**src/rtl/gpu_apb_command_master.sv**
```systemverilog
// APB write initiator for the GPU command port: buffers host instruction words
// in a small FIFO and issues each one as a SETUP/ACCESS write with a wait-state timeout.
module gpu_apb_command_master #(
  parameter int unsigned FIFO_DEPTH = 4,
  parameter logic [31:0] CMD_ADDR   = 32'h0,
  parameter int unsigned MAX_WAIT   = 15
) (
  input  logic        clk,
  input  logic        n_rst,
  input  logic [31:0] instr_i,
  input  logic        instr_valid_i,
  output logic        instr_ready_o,
  input  logic        pReady_i,
  input  logic        pSlvErr_i,
  input  logic        err_clr_i,
  output logic [31:0] pAddr_o,
  output logic [31:0] pDataWrite_o,
  output logic        pSel_o,
  output logic        pEnable_o,
  output logic        pWrite_o,
  output logic        busy_o,
  output logic        err_o
);

  localparam int unsigned PW = $clog2(FIFO_DEPTH);
  localparam int unsigned CW = PW + 1;

  typedef enum logic [1:0] {
    IDLE   = 2'd0,
    SETUP  = 2'd1,
    ACCESS = 2'd2
  } state_t;

  state_t        state_q, state_d;
  logic [31:0]   mem_q [FIFO_DEPTH];
  logic [PW-1:0] wr_ptr_q, rd_ptr_q;
  logic [CW-1:0] count_q, count_d;
  logic          avail_q;
  logic [7:0]    wait_q, wait_d;
  logic          psel_q, psel_d;
  logic          penable_q, penable_d;
  logic [31:0]   paddr_q, paddr_d;
  logic [31:0]   pdata_q, pdata_d;
  logic          err_q, err_d;
  logic          push, pop, set_err;
  logic [31:0]   head;

  assign instr_ready_o = (count_q != CW'(FIFO_DEPTH));
  assign push          = instr_valid_i & instr_ready_o;
  assign head          = mem_q[rd_ptr_q];

  assign pAddr_o      = paddr_q;
  assign pDataWrite_o = pdata_q;
  assign pSel_o       = psel_q;
  assign pEnable_o    = penable_q;
  assign pWrite_o     = psel_q;
  assign err_o        = err_q;
  assign busy_o       = (count_q != '0) || (state_q != IDLE);

  always_ff @(posedge clk) begin
    if (push) begin
      mem_q[wr_ptr_q] <= instr_i;
    end
  end

  always_comb begin
    count_d = count_q;
    case ({push, pop})
      2'b10:   count_d = count_q + CW'(1);
      2'b01:   count_d = count_q - CW'(1);
      default: count_d = count_q;
    endcase
  end

  // IDLE launches from a registered non-empty flag, so a freshly pushed word is
  // seen one cycle after it lands; back-to-back chaining in ACCESS uses the live count.
  always_comb begin
    state_d   = state_q;
    pop       = 1'b0;
    set_err   = 1'b0;
    wait_d    = wait_q;
    psel_d    = psel_q;
    penable_d = penable_q;
    paddr_d   = paddr_q;
    pdata_d   = pdata_q;
    case (state_q)
      IDLE: begin
        psel_d    = 1'b0;
        penable_d = 1'b0;
        if (avail_q && (count_q != '0)) begin
          pop       = 1'b1;
          state_d   = SETUP;
          psel_d    = 1'b1;
          paddr_d   = CMD_ADDR;
          pdata_d   = head;
          wait_d    = '0;
        end
      end
      SETUP: begin
        state_d   = ACCESS;
        penable_d = 1'b1;
      end
      ACCESS: begin
        if (pReady_i) begin
          set_err = pSlvErr_i;
          if (count_q != '0) begin
            pop       = 1'b1;
            state_d   = SETUP;
            penable_d = 1'b0;
            pdata_d   = head;
            wait_d    = '0;
          end else begin
            state_d   = IDLE;
            psel_d    = 1'b0;
            penable_d = 1'b0;
          end
        end else if ((wait_q + 8'd1) == 8'(MAX_WAIT)) begin
          set_err   = 1'b1;
          state_d   = IDLE;
          psel_d    = 1'b0;
          penable_d = 1'b0;
          wait_d    = '0;
        end else begin
          wait_d = wait_q + 8'd1;
        end
      end
      default: begin
        state_d   = IDLE;
        psel_d    = 1'b0;
        penable_d = 1'b0;
      end
    endcase
  end

  always_comb begin
    err_d = err_q;
    if (set_err) begin
      err_d = 1'b1;
    end else if (err_clr_i) begin
      err_d = 1'b0;
    end
  end

  always_ff @(posedge clk or negedge n_rst) begin
    if (!n_rst) begin
      state_q   <= IDLE;
      wr_ptr_q  <= '0;
      rd_ptr_q  <= '0;
      count_q   <= '0;
      avail_q   <= 1'b0;
      wait_q    <= '0;
      psel_q    <= 1'b0;
      penable_q <= 1'b0;
      paddr_q   <= '0;
      pdata_q   <= '0;
      err_q     <= 1'b0;
    end else begin
      state_q   <= state_d;
      wr_ptr_q  <= push ? wr_ptr_q + PW'(1) : wr_ptr_q;
      rd_ptr_q  <= pop ? rd_ptr_q + PW'(1) : rd_ptr_q;
      count_q   <= count_d;
      avail_q   <= (count_q != '0);
      wait_q    <= wait_d;
      psel_q    <= psel_d;
      penable_q <= penable_d;
      paddr_q   <= paddr_d;
      pdata_q   <= pdata_d;
      err_q     <= err_d;
    end
  end

endmodule

```
**config.mk**
```make
export PLATFORM = asap7
export DESIGN_NAME = gpu_apb_command_master
export DESIGN_NICKNAME = d
export VERILOG_FILES = /design/src/rtl/gpu_apb_command_master.sv
export SDC_FILE = /design/constraint.sdc
export NUM_CORES = 1
export LEC_CHECK = 0
export BUFFER_PORTS_ARGS = -buffer_cell BUFx2_ASAP7_75t_R
export CAP_MARGIN = 20
export CORE_UTILIZATION = 53
export CORNER = BC
export DETAILED_ROUTE_END_ITERATION = 8
export PLACE_DENSITY = 0.89
export REMOVE_ABC_BUFFERS = 1
export SLEW_MARGIN = 20
export SYNTH_ARGS = -nofsm -noshare
export SYNTH_HDL_FRONTEND = slang
export SYNTH_SLANG_ARGS = --single-unit
```
**constraint.sdc**
```tcl
# times in ps, capacitances in fF
create_clock -name clk -period 190 [get_ports clk]
set_input_delay 28.5 -clock clk [delete_from_list [all_inputs] [get_ports clk]]
set_output_delay 28.5 -clock clk [all_outputs]
set_load 1 [all_outputs]
```
; ---- Yosys cells after proc, flatten, opt, wreduce, memory -nomap -nowiden
; Memory sizes are Yosys's and may differ from the RTL's.
; Index checks and enable logic that the tools add are counted.
[word_totals]
mem_count = 1
register_bits = 53
word_cells = 74
mem_bits_rw = 128
input_bits = 38
[classes]
n_addsub = 5
n_eq_ne = 12
reduce_logical = 12
bitwise = 2
muxes = 32
[mem_list]
columns = memory, depth, width, read_ports, rd_ports_with_merged_regs, write_ports, line_no
row1 = mem_q, 4, 32, 1, 0, 1, 35  ; logic [31:0] mem_q [FIFO_DEPTH];
[op_table]
columns = cell, n
row1 = 32-bit 2-to-1 mux, 3
row2 = 32-bit case mux with 2 select lines, 1
row3 = 8-bit 2-to-1 mux, 4
row4 = 8-bit case mux with 2 select lines, 1
row5 = 1-bit 2-to-1 mux, 15
row6 = 3-bit inequality test (second input constant), 4
row7 = 8-bit by 1-bit adder with 8-bit output (second input constant), 1
row8 = 8-bit by 4-bit equality test with 1-bit output (second input constant), 1
row9 = 2-bit nonzero test, 4
row10 = 2-bit 2-to-1 mux, 3
row11 = 2-bit inequality test (second input constant), 3
row12 = 2-bit case mux with 3 select lines, 1
row13 = 3-bit case mux with 2 select lines, 1
row14 = 3-bit AND reduction, 2
row15 = 2-bit by 1-bit adder with 2-bit output (second input constant), 2
row16 = 2-bit by 1-bit equality test with 1-bit output (second input constant), 2
row17 = 2-bit equality test (second input constant), 2
row18 = 1-bit case mux with 2 select lines, 2
row19 = 4-bit AND reduction, 1
row20 = 3-bit by 1-bit adder with 3-bit output (second input constant), 1
row21 = 1-bit case mux with 3 select lines, 1
row22 = 3-bit nonzero test, 1
row23 = 3-bit by 1-bit subtractor with 3-bit output (second input constant), 1
row24 = 2-bit logical NOT, 1
row25 = 5 further kinds, 5

; ---- Longest topological paths before layout
; Gate-level depths: netlist of run 1.
[logic_depth]
ltp_word = 6
depth_mapped = 7
ltp_nobuf = 6

; ---- Least setup slack after synthesis of run 1
; OpenSTA, ideal clock, no wires.
[synth_path]
path_type = reg-to-reg
from = register count_q[0]
to = register pdata_q[18], in the netlist pDataWrite_o[18]
arrival_ps = 184.8
path_buffers = 1
path_stages_with_launch = 7
t_required_ps = 175.3
setup_time_ps = 14.7
slack_ps = -9.4
cell_sequence = DFFASRHQNx1 > AND3x2 > OR4x2 > AND2x4 > INVx5 > BUFx2 > OA21x2
[synth_via]
elab_chain_cells = 4
[synth_rtl]
columns = item, line_no
row1 = "start, declared", 37  ; logic [CW-1:0] count_q, count_d;
row2 = "start signal, assigned", 161  ; count_q <= count_d;
row3 = 3-bit nonzero test (*), "90, 106"
row4 = 1-bit logical AND, 90  ; if (avail_q && (count_q != '0)) begin
row5 = 2-bit inequality test (no line), --
row6 = 4-bit AND reduction (no line) (*), --
row7 = "end signal, assigned", 167  ; pdata_q <= pdata_d;
row8 = "end, declared", 43  ; logic [31:0] pdata_q, pdata_d;
; Every way passes the cells marked *; elsewhere a longest branch is shown, timed or not.
; A chain may end at the register's enable or synchronous reset.

; ---- Final worst setup path of run 1
[layout_path]
from = register rd_ptr_q[1]
to = register pdata_q[5], in the netlist pDataWrite_o[5]
[layout_via]
elab_chain_cells = 4
[layout_rtl]
columns = item, line_no
row1 = "start, declared", 36  ; logic [PW-1:0] wr_ptr_q, rd_ptr_q;
row2 = "start signal, assigned", 160  ; rd_ptr_q <= pop ? rd_ptr_q + PW'(1) : rd_ptr_q;
row3 = memory read 4 x 32 bit (*), --
row4 = 32-bit 2-to-1 mux, 106  ; if (count_q != '0) begin
row5 = 32-bit 2-to-1 mux, 104  ; if (pReady_i) begin
row6 = 32-bit case mux with 2 select lines (*), 86  ; case (state_q)
; Every way passes the cells marked *; elsewhere a longest branch is shown, timed or not. The select of a mux whose other input is x is not followed.

==> metrics.md, run 1 <==
| Metric | Value |
|---|---|
| Status | `finished with violations` |
| Failing checks | `negative setup slack` |
| Fin Clk Skew | `approximately 7.5 ps` |
| CP endpoint kind | `flop` |
| Post-layout utilization of the core | `0.670` |
| Hold path depth | `4` |
| Compound-Gate Fraction of Synth Area | `0.221` |
| Final period utilization | `1.32` |
| Multi-input gate area | `51.3 µm²` |
| Delay-heaviest family, CP | `compound AO/OA/AOI/OAI gates` |
| Min-delay src | `instr_i[21]` |
| Pwr per Cell Area | `62600 nW/µm²` |
| Top-area cell type share of the netlist area | `0.314` |
| R2r endpoint | `pDataWrite_o[5]` |
| GR Util All Layers | `0.0944` |
| Clock Latency Late Sink | `approximately 65 ps` |
| Largest net degree at the start of global routing | `between 80 and 90` |
| Post-synthesis xor/xnor area fraction | `0.00822` |
| HP Class | `input pin to flop` |
| Gp weighted congestion | `approximately 0.53` |
| DP Area | `129 µm²` |
| Post-Layout Cell Count | `1262` |
| Share of layout cells above drive strength 1 | `0.347` |
| Slowest cell on crit path | `OA211x2` |
| Post-route minimum period | `251 ps` |
| Main combinational cell family by area after synthesis | `compound AO/OA/AOI/OAI gates` |
| Critical path, cell by cell | `BUFx24, OA211x2, INVx1, OA211x2, AOI21x1` |
| Post-Syn Instances | `909` |
| Ys Warns | `1` |
| Vias in the first global route | `7649` |
| Worst setup SP type | `flop` |
| WL final | `2560 µm` |
| Top Ports | `108` |
| Die Height | `17.0 µm` |
| CP Data Arrival Time | `309 ps` |
| Fmax | `3990 MHz` |
| Synth unique cells | `34` |
| Clock root buffer | `BUFx4` |
| Unrepaired setup endpoints after global routing | `true` |
| Critical Path Most Common Cell | `OA211x2` |
| Slew of the pin with the lowest slew margin | `a little under 200 ps` |
| Max incr delay on CP | `just under 70 ps` |
| Post-DP HPWL | `1450 µm` |
| PnR Total Power | `0.00929 W` |
| Final setup violation count | `142` |
| Clock Tree Buf Depth | `2` |
| Worst setup path endpoint | `pDataWrite_o[5]` |
| Yosys reg bits | `181` |
| 1st-iter DRT viols | `between 200 and 300` |
| Area grow syn2layout | `24.8%` |
| M3 Use GR | `0.189` |
| Fin. max-slew vios | `0` |
| Drt drc | `0` |
| M2 usage | `0.219` |
| Worst path buffer plus inverter count | `2` |
| Pre-CTS WS | `between 2 and 3 ps` |
| First-pass GRT wire length | `3560 µm` |
| Routed wire per std cell | `2.03 µm` |
| Drt first pass iters | `6` |
| RR Startpoint | `rd_ptr_q[1]` |
| Yosys top cell by area | `DFFHQNx1` |
| CTS tree | `done` |
| PnR worst setup slack | `-60.9 ps` |
| CTS Buf Count | `17` |
| Total global routing overflow | `0` |
| Core Footprint | `~220 µm²` |
| Grt M4 use | `0.0298` |
| DIE WIDTH | `between 15 and 20 µm` |
| Inst Count DP | `between 1000 and 1500` |
| Avg Vias per Cell | `6.82` |
| GRT Max-Usage Layer | `M2` |
| Synth Flop Type | `DFFHQNx1` |
| Crit path launch | `rd_ptr_q[1]` |
| Initial Util | `0.537` |
| Worst Reg-to-Reg Cells | `5` |
| Clock-pin slew on the worst setup and hold paths | `about 14 ps` |
| CP Max Fanout | `81` |
| Storage element area | `about 57 µm²` |
| Slew HR | `0.394` |
| CTS H-tree depth | `4` |
| Fin. Hold Viols | `0` |
| Adder-cell share of the synthesized area | `0` |
| ANT nets after route | `0` |
| Mapped Area | `119 µm²` |
| Main area contributors after synthesis | `DFFHQNx1 31%, DFFASRHQNx1 17%, AO21x1 11%` |
| Worst EP required | `248 ps` |
| IO Port Bufs | `75` |
| R2R Setup Slk | `-61 ps` |
| Maxcap violations | `0` |
| # rows | `55` |
| Sink count of the clock tree | `181` |
| Syn avg cell area | `0.131 µm²` |
| Post-synth ARST share | `0.293` |
| Leak pwr | `around 88 nW` |
| # fillers | `about 920` |
| Seq/Total Area, Yosys | `0.483` |
| Via Count | `around 8600` |
| Critical path class | `flop to flop` |
| Full die area | `288 µm²` |
| Worst vdd ir | `22600 µV` |
| Simple logic cell fraction of the synthesized area | `0.186` |
| Nets | `1177` |
| Critical path depth | `5` |
| Antenna cells | `0` |
| Cell area after layout | `between 100 and 150 µm²` |
## layout by cell type (no fill, tap or decap), drive strengths merged
| cell type | n |
|---|---|
| OR3 | 28 |
| BUF | 240 |
| NAND2 | 58 |
| AO221 | 1 |
| AND5 | 2 |
| TIEHI | 53 |
| OA21 | 32 |
| TIELO | 32 |
| INV | 125 |
| AND2 | 17 |
| OAI21 | 3 |
| OR2 | 3 |
| AO32 | 1 |
| AO22 | 1 |
| XNOR2 | 6 |
| AOI211 | 3 |
| AND4 | 3 |
| OA211 | 65 |
| NOR2 | 130 |
| OR4 | 3 |
| AOI21 | 8 |
| OA22 | 1 |
| DFFASRHQN | 53 |
| AO21 | 149 |
| DFFHQN | 128 |
| AND3 | 7 |
## flip-flops by register name, summed over array words and instances (netlist names)
| name | count |
|---|---|
| wait_q | 8 |
| wr_ptr_q | 2 |
| pEnable_o | 1 |
| count_q | 3 |
| pDataWrite_o | 32 |
| mem_q | 128 |
| rd_ptr_q | 2 |
| pSel_o | 1 |
| avail_q | 1 |
| state_q | 2 |
| err_o | 1 |
## worst reg2reg max path: cells and delay by family (launching register included)
kind	cells	stage delay (ps)
AOI/OAI and AO/OA	3	157
DFF	1	53
buffers and inverters	2	36
## cells in the mapped netlist, drive strengths merged, types with 6 or more instances
| cell type | count |
|---|---|
| AND3 | 6 |
| NAND2 | 58 |
| OR3 | 28 |
| AO21 | 149 |
| OA211 | 65 |
| NOR2 | 130 |
| BUF | 89 |
| AND2 | 17 |
| XNOR2 | 6 |
| OA21 | 32 |
| DFFHQN | 128 |
| INV | 117 |
| AOI21 | 8 |
| DFFASRHQN | 53 |
## report_power, final
group	switching (W)	internal, W
clock network	0.000566	0.000782
logic	0.00203	0.00264
registers	0.000561	0.00272
## how the worst min path moves through the flow
stage	endpoint	slack (ps)
6_report	mem_q[3][21]	2
5_1_grt	mem_q[0][27]	0.9
4_1_cts	mem_q[0][20]	2
3_5_place_dp	wait_q[6]	37
3_3_place_gp	wait_q[7]	37
2_1_floorplan	avail_q	12
## per-layer routing
layer	routed length (µm)	vias up
M2	869	4579
M6	0	0
M5	89	0
M3	1300	642
M1	-	3295
M4	304	89
M7	0	-
## through the flow
stage	setup TNS, ps	hold slack (ps)
after floorplan	-16870	11.6
after global placement	0	36.6
after detailed placement	0	36.7
after CTS	-165	2.12
after global routing	-1549	0.916
final	-1663	2.15
## cell families after synthesis
family / after synthesis
AOI/OAI and AO/OA: 264
and+or+nand+nor: 250
buffers and inverters: 206
DFF: 181
xor gates and xnor gates: 6
other: 2
## layout make-up
cell class / instances / share of cell area
tap: 110 / 0.0216
sequential: 181 / 0.387
timing repair inverter: 1 / 0.000590
clock inverter: 7 / 0.00432
tie: 85 / 0.0251
inverter: 117 / 0.0352
multi-input combinational: 521 / 0.346
timing repair buffer: 215 / 0.146
clock buffer: 25 / 0.0348
## timing repair
item                                    4_1_cts  5_1_grt
gates resized for setup                      18       80
cloned                                        1       16
pin swaps                                     7       15
hold buffers                                 69        0
endpoints found under the hold margin       146        0
setup buffers                                 3        9
endpoints found under the setup margin        3      152
(Power assumes the default switching activity.)
==> inputs of run 2 (changes only) <==
--- a/config.mk
+++ b/config.mk
@@ -7,10 +7,11 @@
 export LEC_CHECK = 0
 export BUFFER_PORTS_ARGS = -buffer_cell BUFx2_ASAP7_75t_R
 export CAP_MARGIN = 20
-export CORE_UTILIZATION = 53
+export CORE_UTILIZATION = 47
 export CORNER = BC
 export DETAILED_ROUTE_END_ITERATION = 8
-export PLACE_DENSITY = 0.89
+export GPL_ROUTABILITY_DRIVEN = 0
+export PLACE_DENSITY = 0.79
 export REMOVE_ABC_BUFFERS = 1
 export SLEW_MARGIN = 20
 export SYNTH_ARGS = -nofsm -noshare
==> constraint.sdc (replaced) <==
# times in ps, capacitances in fF
create_clock -name clk -period 310 [get_ports clk]
set_input_delay 46.5 -clock clk [delete_from_list [all_inputs] [get_ports clk]]
set_output_delay 46.5 -clock clk [all_outputs]
set_load 1 [all_outputs]
==> run 2 against run 1 <==
Net effect:
- the flow now finishes without violations
- core utilization decreased by 13 points
- die area increased by 11%
- sequential cell count unchanged
- fmax decreased by 5.5%
- clock power decreased by 41%
- sequential power decreased by 40%
- clock skew decreased by 0.81 ps
- first-iteration DRC count decreased by 60%
- critical path type unchanged
- largest cell class unchanged
- largest power group unchanged
- highest routed layer unchanged
==> metrics.md, run 2 (same netlist as run 1, synthesis figures left out) <==
| Metric | Value |
|---|---|
| Vias in the first global route | `6968 (-8.9%)` |
| Most flops, register | `mem_q` |
| Worst setup SP type | `flop` |
| CTS H-tree depth | `4 (unchanged)` |
| Final setup violation count | `0 (-100%)` |
| Final period utilization | `0.856 (-0.464)` |
| Post-layout utilization of the core | `0.542 (-0.128)` |
| Core Footprint | `249 µm² (+12%)` |
| PnR worst setup slack | `44.6 ps (+106 ps)` |
| M2 WL | `790 µm (-9.1%)` |
| Combinational power share | `0.448 (-0.054)` |
| WL final | `2040 µm (-21%)` |
| 1st-iter DRT viols | `100 (-60%)` |
| CP Max Fanout | `37 (-54%)` |
| Fin. max-slew vios | `0 (unchanged)` |
| CTS tree | `done` |
| # rows | `58 (+5.5%)` |
| Antenna cells | `0 (unchanged)` |
| Worst EP required | `360 ps (+112 ps)` |
| Cell area after layout | `135 µm² (-9.1%)` |
| DP Area | `126 µm² (-3.0%)` |
| Full die area | `321 µm² (+11%)` |
| ANT nets after route | `0 (unchanged)` |
| Die Height | `17.9 µm (+5.5%)` |
| Nets | `1078 (-8.4%)` |
| Initial Util | `0.478 (-0.0590)` |
| Area grow syn2layout | `13.4%` |
| Net Sw Frac | `0.347 (+0.00745)` |
| Via Count | `7716 (-10%)` |
| Max FFs per register | `128 (unchanged)` |
| Drt drc | `0 (unchanged)` |
| Status | `complete, no violations` |
| CTS Buf Count | `17 (unchanged)` |
| DR WL M3 | `978 µm (-25%)` |
| Routed wire per std cell | `1.74 µm (-14%)` |
| Maxcap violations | `0 (unchanged)` |
| # fillers | `1274 (+39%)` |
| Pre-CTS WS | `50.2 ps (+47.5 ps)` |
| Multi-input gate area | `49.4 µm² (-3.8%)` |
| NetSw | `0.00175 W (-45%)` |
| DIE WIDTH | `17.9 µm (+5.5%)` |
| Post-DP HPWL | `1260 µm (-14%)` |
| Sink count of the clock tree | `181 (unchanged)` |
| Fin Clk Skew | `6.72 ps (-0.806 ps)` |
| Fmax | `3770 MHz (-5.5%)` |
| Post-CTS Resized | `0 (-18)` |
| Clock root buffer | `BUFx4` |
| Internal power | `0.00329 W (-46%)` |
| Setup tns final | `0 ps (+1663 ps)` |
| IO Port Bufs | `75 (unchanged)` |
| Worst vdd ir | `16000 µV (-29%)` |
| Inst Count DP | `1104 (-2.5%)` |
| Avg Vias per Cell | `6.60 (-3.2%)` |
| Pwr per Cell Area | `37300 nW/µm² (-40%)` |
| HP Class | `input pin to flop` |
| Critical path class | `flop to flop` |
| Post-Layout Cell Count | `1169 (-7.4%)` |
| Unrepaired setup endpoints after global routing | `false` |
| Slew of the pin with the lowest slew margin | `196 ps (+2.50 ps)` |
| CP Data Arrival Time | `316 ps (+7 ps)` |
| Most frequent cells in the layout | `148 x AO21x1, 130 x NOR2x1, 128 x DFFHQNx1` |
| Post-route minimum period | `265 ps (+14.5 ps)` |
| CP endpoint kind | `flop` |
| First-pass GRT wire length | `3290 µm (-7.6%)` |
| Storage element area | `57.4 µm² (unchanged)` |
| Seq pwr share | `0.393 (+0.040)` |
| Worst Reg-to-Reg Cells | `6 (+1)` |
| M4 WL post-DR | `203 µm (-33%)` |
| Largest net degree at the start of global routing | `65 (-21%)` |
| Fin. Hold Viols | `0 (unchanged)` |
| Clock-pin slew on the worst setup and hold paths | `18 ps (+3 ps)` |
| Share of layout cells above drive strength 1 | `0.266 (-0.0813)` |
| Clock Latency Late Sink | `66 ps (about the same)` |
| Top Ports | `108 (unchanged)` |
| Most common cell after layout, fill and taps aside | `AO21x1` |
| Hold path depth | `3 (-1)` |
| GR Util All Layers | `0.0781 (-0.0164)` |
| Clock Tree Buf Depth | `2 (unchanged)` |
| Slew HR | `0.387 (-0.00780)` |
| Drt first pass iters | `4 (-2)` |
| Clock power share | `0.159 (+0.014)` |
| Total global routing overflow | `0 (unchanged)` |
| Leak pwr | `72.5 nW (-17%)` |
run 2: cell count changes in the layout (fill, tap and decap cells not counted), sizes merged:
cell / change
CKINVDC: +6
BUF: -102
INV: -2
AND3: -1
run 2: path summary, 6_finish.rpt:
kind                                   from               end  slack, ps
max                              count_q[0]       rd_ptr_q[1]         45
min                             instr_i[23]      mem_q[1][23]          7
max reg2reg                      count_q[0]       rd_ptr_q[1]         45
min reg2reg                pDataWrite_o[11]  pDataWrite_o[11]         40
max in group asynchronous             n_rst  pDataWrite_o[20]        249
min in group asynchronous             n_rst           avail_q         17
run 2: repair_timing:
action | in CTS | in global routing
hold endpoints to repair | 107 | 11
setup buffers | 0 | 0
hold buffers | 29 | 4
run 2: final cells by class:
class,count,share of cell area
Sequential cell,181,0.426
Tap cell,116,0.0251
Inverter,117,0.0384
Tie cell,85,0.0276
Timing Repair Buffer,118,0.0662
Clock inverter,12,0.0203
Multi-Input combinational cell,520,0.366
Clock buffer,20,0.0304
run 2: critical path, stage by stage, from the launching register on:
cell and delay [ps]:
DFFASRHQNx1 58, AND3x2 27, OR4x2 37, AND2x4 38
INVx5 36, AND2x2 24, XNOR2x2 21
run 2: per-stage QoR:
| stage | power, W | hold WS (ps) |
|---|---|---|
| 2_1_floorplan | 0.00399 | 29.6 |
| 3_3_place_gp | 0.00423 | 39.5 |
| 3_5_place_dp | 0.00426 | 39.8 |
| 4_1_cts | 0.00505 | 0.404 |
| 5_1_grt | 0.00521 | 4.07 |
| 6_report | 0.00503 | 7.08 |
run 2: power by group through the flow:
stage	registers, W	clock network [W]	logic, W
floorplan	0.00208	0	0.00191
global placement	0.00201	0	0.00222
detailed placement	0.00201	0	0.00225
CTS	0.00198	0.000802	0.00226
global route	0.00201	0.000832	0.00238
finish	0.00198	0.000798	0.00226
run 2: per-layer routing:
metal	global-route usage	vias to the layer above	share of wire
M4	0.0256	75	0.10
M1	-	3095	-
M6	0	0	0
M2	0.184	4124	0.39
M5	0.0206	0	0.031
M3	0.153	422	0.48
M7	0	-	0
==> inputs of run 3 (changes only) <==
--- a/config.mk
+++ b/config.mk
@@ -5,6 +5,7 @@
 export SDC_FILE = /design/constraint.sdc
 export NUM_CORES = 1
 export LEC_CHECK = 0
+export ABC_AREA = 1
 export BUFFER_PORTS_ARGS = -buffer_cell BUFx2_ASAP7_75t_R
 export CAP_MARGIN = 20
 export CORE_UTILIZATION = 47
==> run 3 against run 2 <==
Net effect:
- worst setup slack improved by 19 ps
- non-clock buffer count unchanged
- global-route usage decreased by 0.16 points
- core utilization is 0.76 points lower
- worst hold slack improved by 1.3 ps
- highest routed layer unchanged
- clock power is 6.5% lower
==> metrics.md, run 3 <==
| Metric | Value |
|---|---|
| Status | `complete, no violations` |
| DP Area | `130 µm² (+3.4%)` |
| GRT Max-Usage Layer | `M2` |
| Most frequent cells in the layout | `224 x NOR2x1, 151 x AO21x1, 128 x DFFHQNx1` |
| Fin. max-slew vios | `0 (unchanged)` |
| CTS Buf Count | `17 (unchanged)` |
| Via Count | `7658 (-0.75%)` |
| Fin. Hold Viols | `0 (unchanged)` |
| CTS H-tree depth | `4 (unchanged)` |
| Critical path, cell by cell | `NAND2x2, INVx4, NAND2x2, AND2x4, INVx4, NOR2x2, AND2x4, NOR2x1, AO21x2` |
| Hold-fix buffers at CTS | `25 (-14%)` |
| Crit path launch | `count_q[0]` |
| Clock-pin slew on the worst setup and hold paths | `13 ps (-4 ps)` |
| Seq/Total Area, Yosys | `0.464 (-0.0194)` |
| Fmax | `4060 MHz (+7.8%)` |
| Count leader, synth | `NOR2x1` |
| RR Startpoint | `count_q[0]` |
| Clock Tree Buf Depth | `2 (unchanged)` |
| Largest net degree at the start of global routing | `76 (+17%)` |
| Fin Clk Skew | `4.68 ps (-2.04 ps)` |
| Max incr delay on CP | `55 ps (-3 ps)` |
| Maxcap violations | `0 (unchanged)` |
| # fillers | `1306 (+2.5%)` |
| Final setup violation count | `0 (unchanged)` |
| M2 usage | `0.178 (-0.00635)` |
| Antenna cells | `0 (unchanged)` |
| Setup Fix Bufs, Post-CTS | `0 (unchanged)` |
| Synth Flop Type | `DFFHQNx1` |
| Post-synth ARST share | `0.293 (unchanged)` |
| Main combinational cell family by area after synthesis | `simple AND/OR/NAND/NOR gates` |
| Yosys reg bits | `181 (unchanged)` |
| GR Util All Layers | `0.0765 (-0.00159)` |
| Post-CTS Resized | `0 (unchanged)` |
| Worst setup SP type | `flop` |
| Initial Util | `0.480 (+0.00176)` |
| Max FFs per register | `128 (unchanged)` |
| Post-DP HPWL | `1350 µm (+7.1%)` |
| Slew HR | `0.397 (+0.0107)` |
| Min-delay src | `pSlvErr_i` |
| Full die area | `332 µm² (+3.7%)` |
| Core Footprint | `258 µm² (+3.8%)` |
| Yosys top cell by area | `DFFHQNx1` |
| Area grow syn2layout | `11.4%` |
| Worst vdd ir | `13100 µV (-18%)` |
| Clock Latency Late Sink | `64 ps (-2 ps)` |
| Slew of the pin with the lowest slew margin | `193 ps (-3.41 ps)` |
| DIE WIDTH | `18.2 µm (+1.8%)` |
| Ys Warns | `1 (unchanged)` |
| PnR Total Power | `0.00504 W (about the same)` |
| Final period utilization | `0.794 (-0.0618)` |
| Compound-Gate Fraction of Synth Area | `0.215 (-0.00533)` |
| CTS tree | `done` |
| CP Max Fanout | `64 (+73%)` |
| Die Height | `18.2 µm (+1.8%)` |
| Post-Syn Instances | `922 (+1.4%)` |
| Post-route minimum period | `246 ps (-19.1 ps)` |
| Top Ports | `108 (unchanged)` |
| ANT nets after route | `0 (unchanged)` |
| Critical path class | `flop to flop` |
| WL final | `2060 µm (+1.1%)` |
| Top-area cell type share of the netlist area | `0.301 (-0.0126)` |
| CP Data Arrival Time | `307 ps (-9 ps)` |
| HP Class | `input pin to flop` |
| IO Port Bufs | `75 (unchanged)` |
| 1st-iter DRT viols | `151 (+51%)` |
| Grt M4 use | `0.0259 (+0.000289)` |
| Worst EP required | `370 ps (+10 ps)` |
| Routed wire per std cell | `1.73 µm (-0.54%)` |
| Simple logic cell fraction of the synthesized area | `0.218 (+0.0315)` |
| Adder-cell share of the synthesized area | `0 (unchanged)` |
| Post-Layout Cell Count | `1188 (+1.6%)` |
| PnR worst setup slack | `63.8 ps (+19.1 ps)` |
| Pwr per Cell Area | `36500 nW/µm² (-2.2%)` |
| Mapped Area | `124 µm² (+4.2%)` |
| Drt first pass iters | `4 (unchanged)` |
| Clock root buffer | `BUFx4` |
| M3 Use GR | `0.152 (-0.00136)` |
| Post-synthesis xor/xnor area fraction | `0.0129 (+0.00473)` |
| Most flops, register | `mem_q` |
| Nets | `1095 (+1.6%)` |
| Vias in the first global route | `7249 (+4.0%)` |
| Inst Count DP | `1124 (+1.8%)` |
| Main area contributors after synthesis | `DFFHQNx1 30%, DFFASRHQNx1 16%, NOR2x1 16%` |
| Avg Vias per Cell | `6.45 (-2.3%)` |
| Most common cell after layout, fill and taps aside | `NOR2x1` |
| First-pass GRT wire length | `3340 µm (+1.4%)` |
| Share of layout cells above drive strength 1 | `0.255 (-0.0108)` |
| Drt drc | `0 (unchanged)` |
| Syn avg cell area | `0.134 µm² (+2.7%)` |
| Slowest cell on crit path | `DFFASRHQNx1` |
| Total global routing overflow | `0 (unchanged)` |
| Leak pwr | `72.6 nW (+0.17%)` |
| Sink count of the clock tree | `181 (unchanged)` |
| CP endpoint kind | `flop` |
| # rows | `59 (+1.7%)` |
| Most instantiated cells after synthesis | `224 x NOR2x1, 151 x AO21x1, 128 x DFFHQNx1, 65 x INVx1, 62 x BUFx2` |
| Unrepaired setup endpoints after global routing | `false` |
| Pre-CTS WS | `69.8 ps (+19.6 ps)` |
| Cell area after layout | `138 µm² (+2.3%)` |
| Synth unique cells | `29 (-15%)` |
==> run 3: layout make-up <==
cell class                      instances  area (µm²)  area share
Multi-Input combinational cell        585        55.3       0.401
Clock inverter                         12        2.00      0.0145
Tie cell                               85        3.72      0.0269
Timing Repair Buffer                  118        9.17      0.0665
Sequential cell                       181        57.4       0.416
Clock buffer                           20        3.79      0.0275
Tap cell                              118        3.44      0.0249
Inverter                               69        3.16      0.0229
==> run 3: kinds of logic (layout without fill, tap and decap cells) <==
family | after synthesis | count (layout)
simple gates | 298 | 298
buf+inv | 154 | 219
flops | 181 | 181
xor+xnor | 10 | 10
other cells | 2 | 85
compound gates | 277 | 277
==> run 3: metal layers <==
metal	up-vias	wire length (µm)
M7	-	0
M1	3111	-
M6	0	0
M5	0	63
M4	71	163
M2	4149	838
M3	327	992
==> run 3: worst max-delay path: cells and delay by family (launching register included) <==
kind / cells / cell delay, ps
buffers and inverters: 2 / 16
AO/OA/AOI/OAI: 1 / 21
flip-flops: 1 / 55
AND/OR/NAND/NOR: 6 / 123
==> run 3: worst paths after layout <==
check / to / slack, ps / cells past startpoint
worst max register to register: mem_q[1][4] / 64 / 9
max in group asynchronous: pDataWrite_o[22] / 252 / 1
worst min-delay path: err_o / 8 / 3
worst min register to register: pEnable_o / 39 / 1
worst max-delay path: mem_q[1][4] / 64 / 9
min in group asynchronous: wait_q[4] / 15 / 1
==> run 3: stage by stage <==
stage / hold slack [ps] / setup TNS, ps / util
floorplan: 29.6 / -8443 / -
global placement: 38.5 / 0 / 0.503
detailed placement: 38.6 / 0 / 0.503
CTS: 0.0600 / 0 / 0.533
global route: 6.25 / 0 / 0.535
finish: 8.40 / 0 / 0.535
==> run 3: where the power goes <==
group / switching (W) / total [W] / internal [W]
registers: 0.000344 / 0.00198 / 0.00163
clock network: 0.000375 / 0.000746 / 0.000372
logic: 0.00114 / 0.00232 / 0.00118
total: 0.00186 / 0.00504 / 0.00318
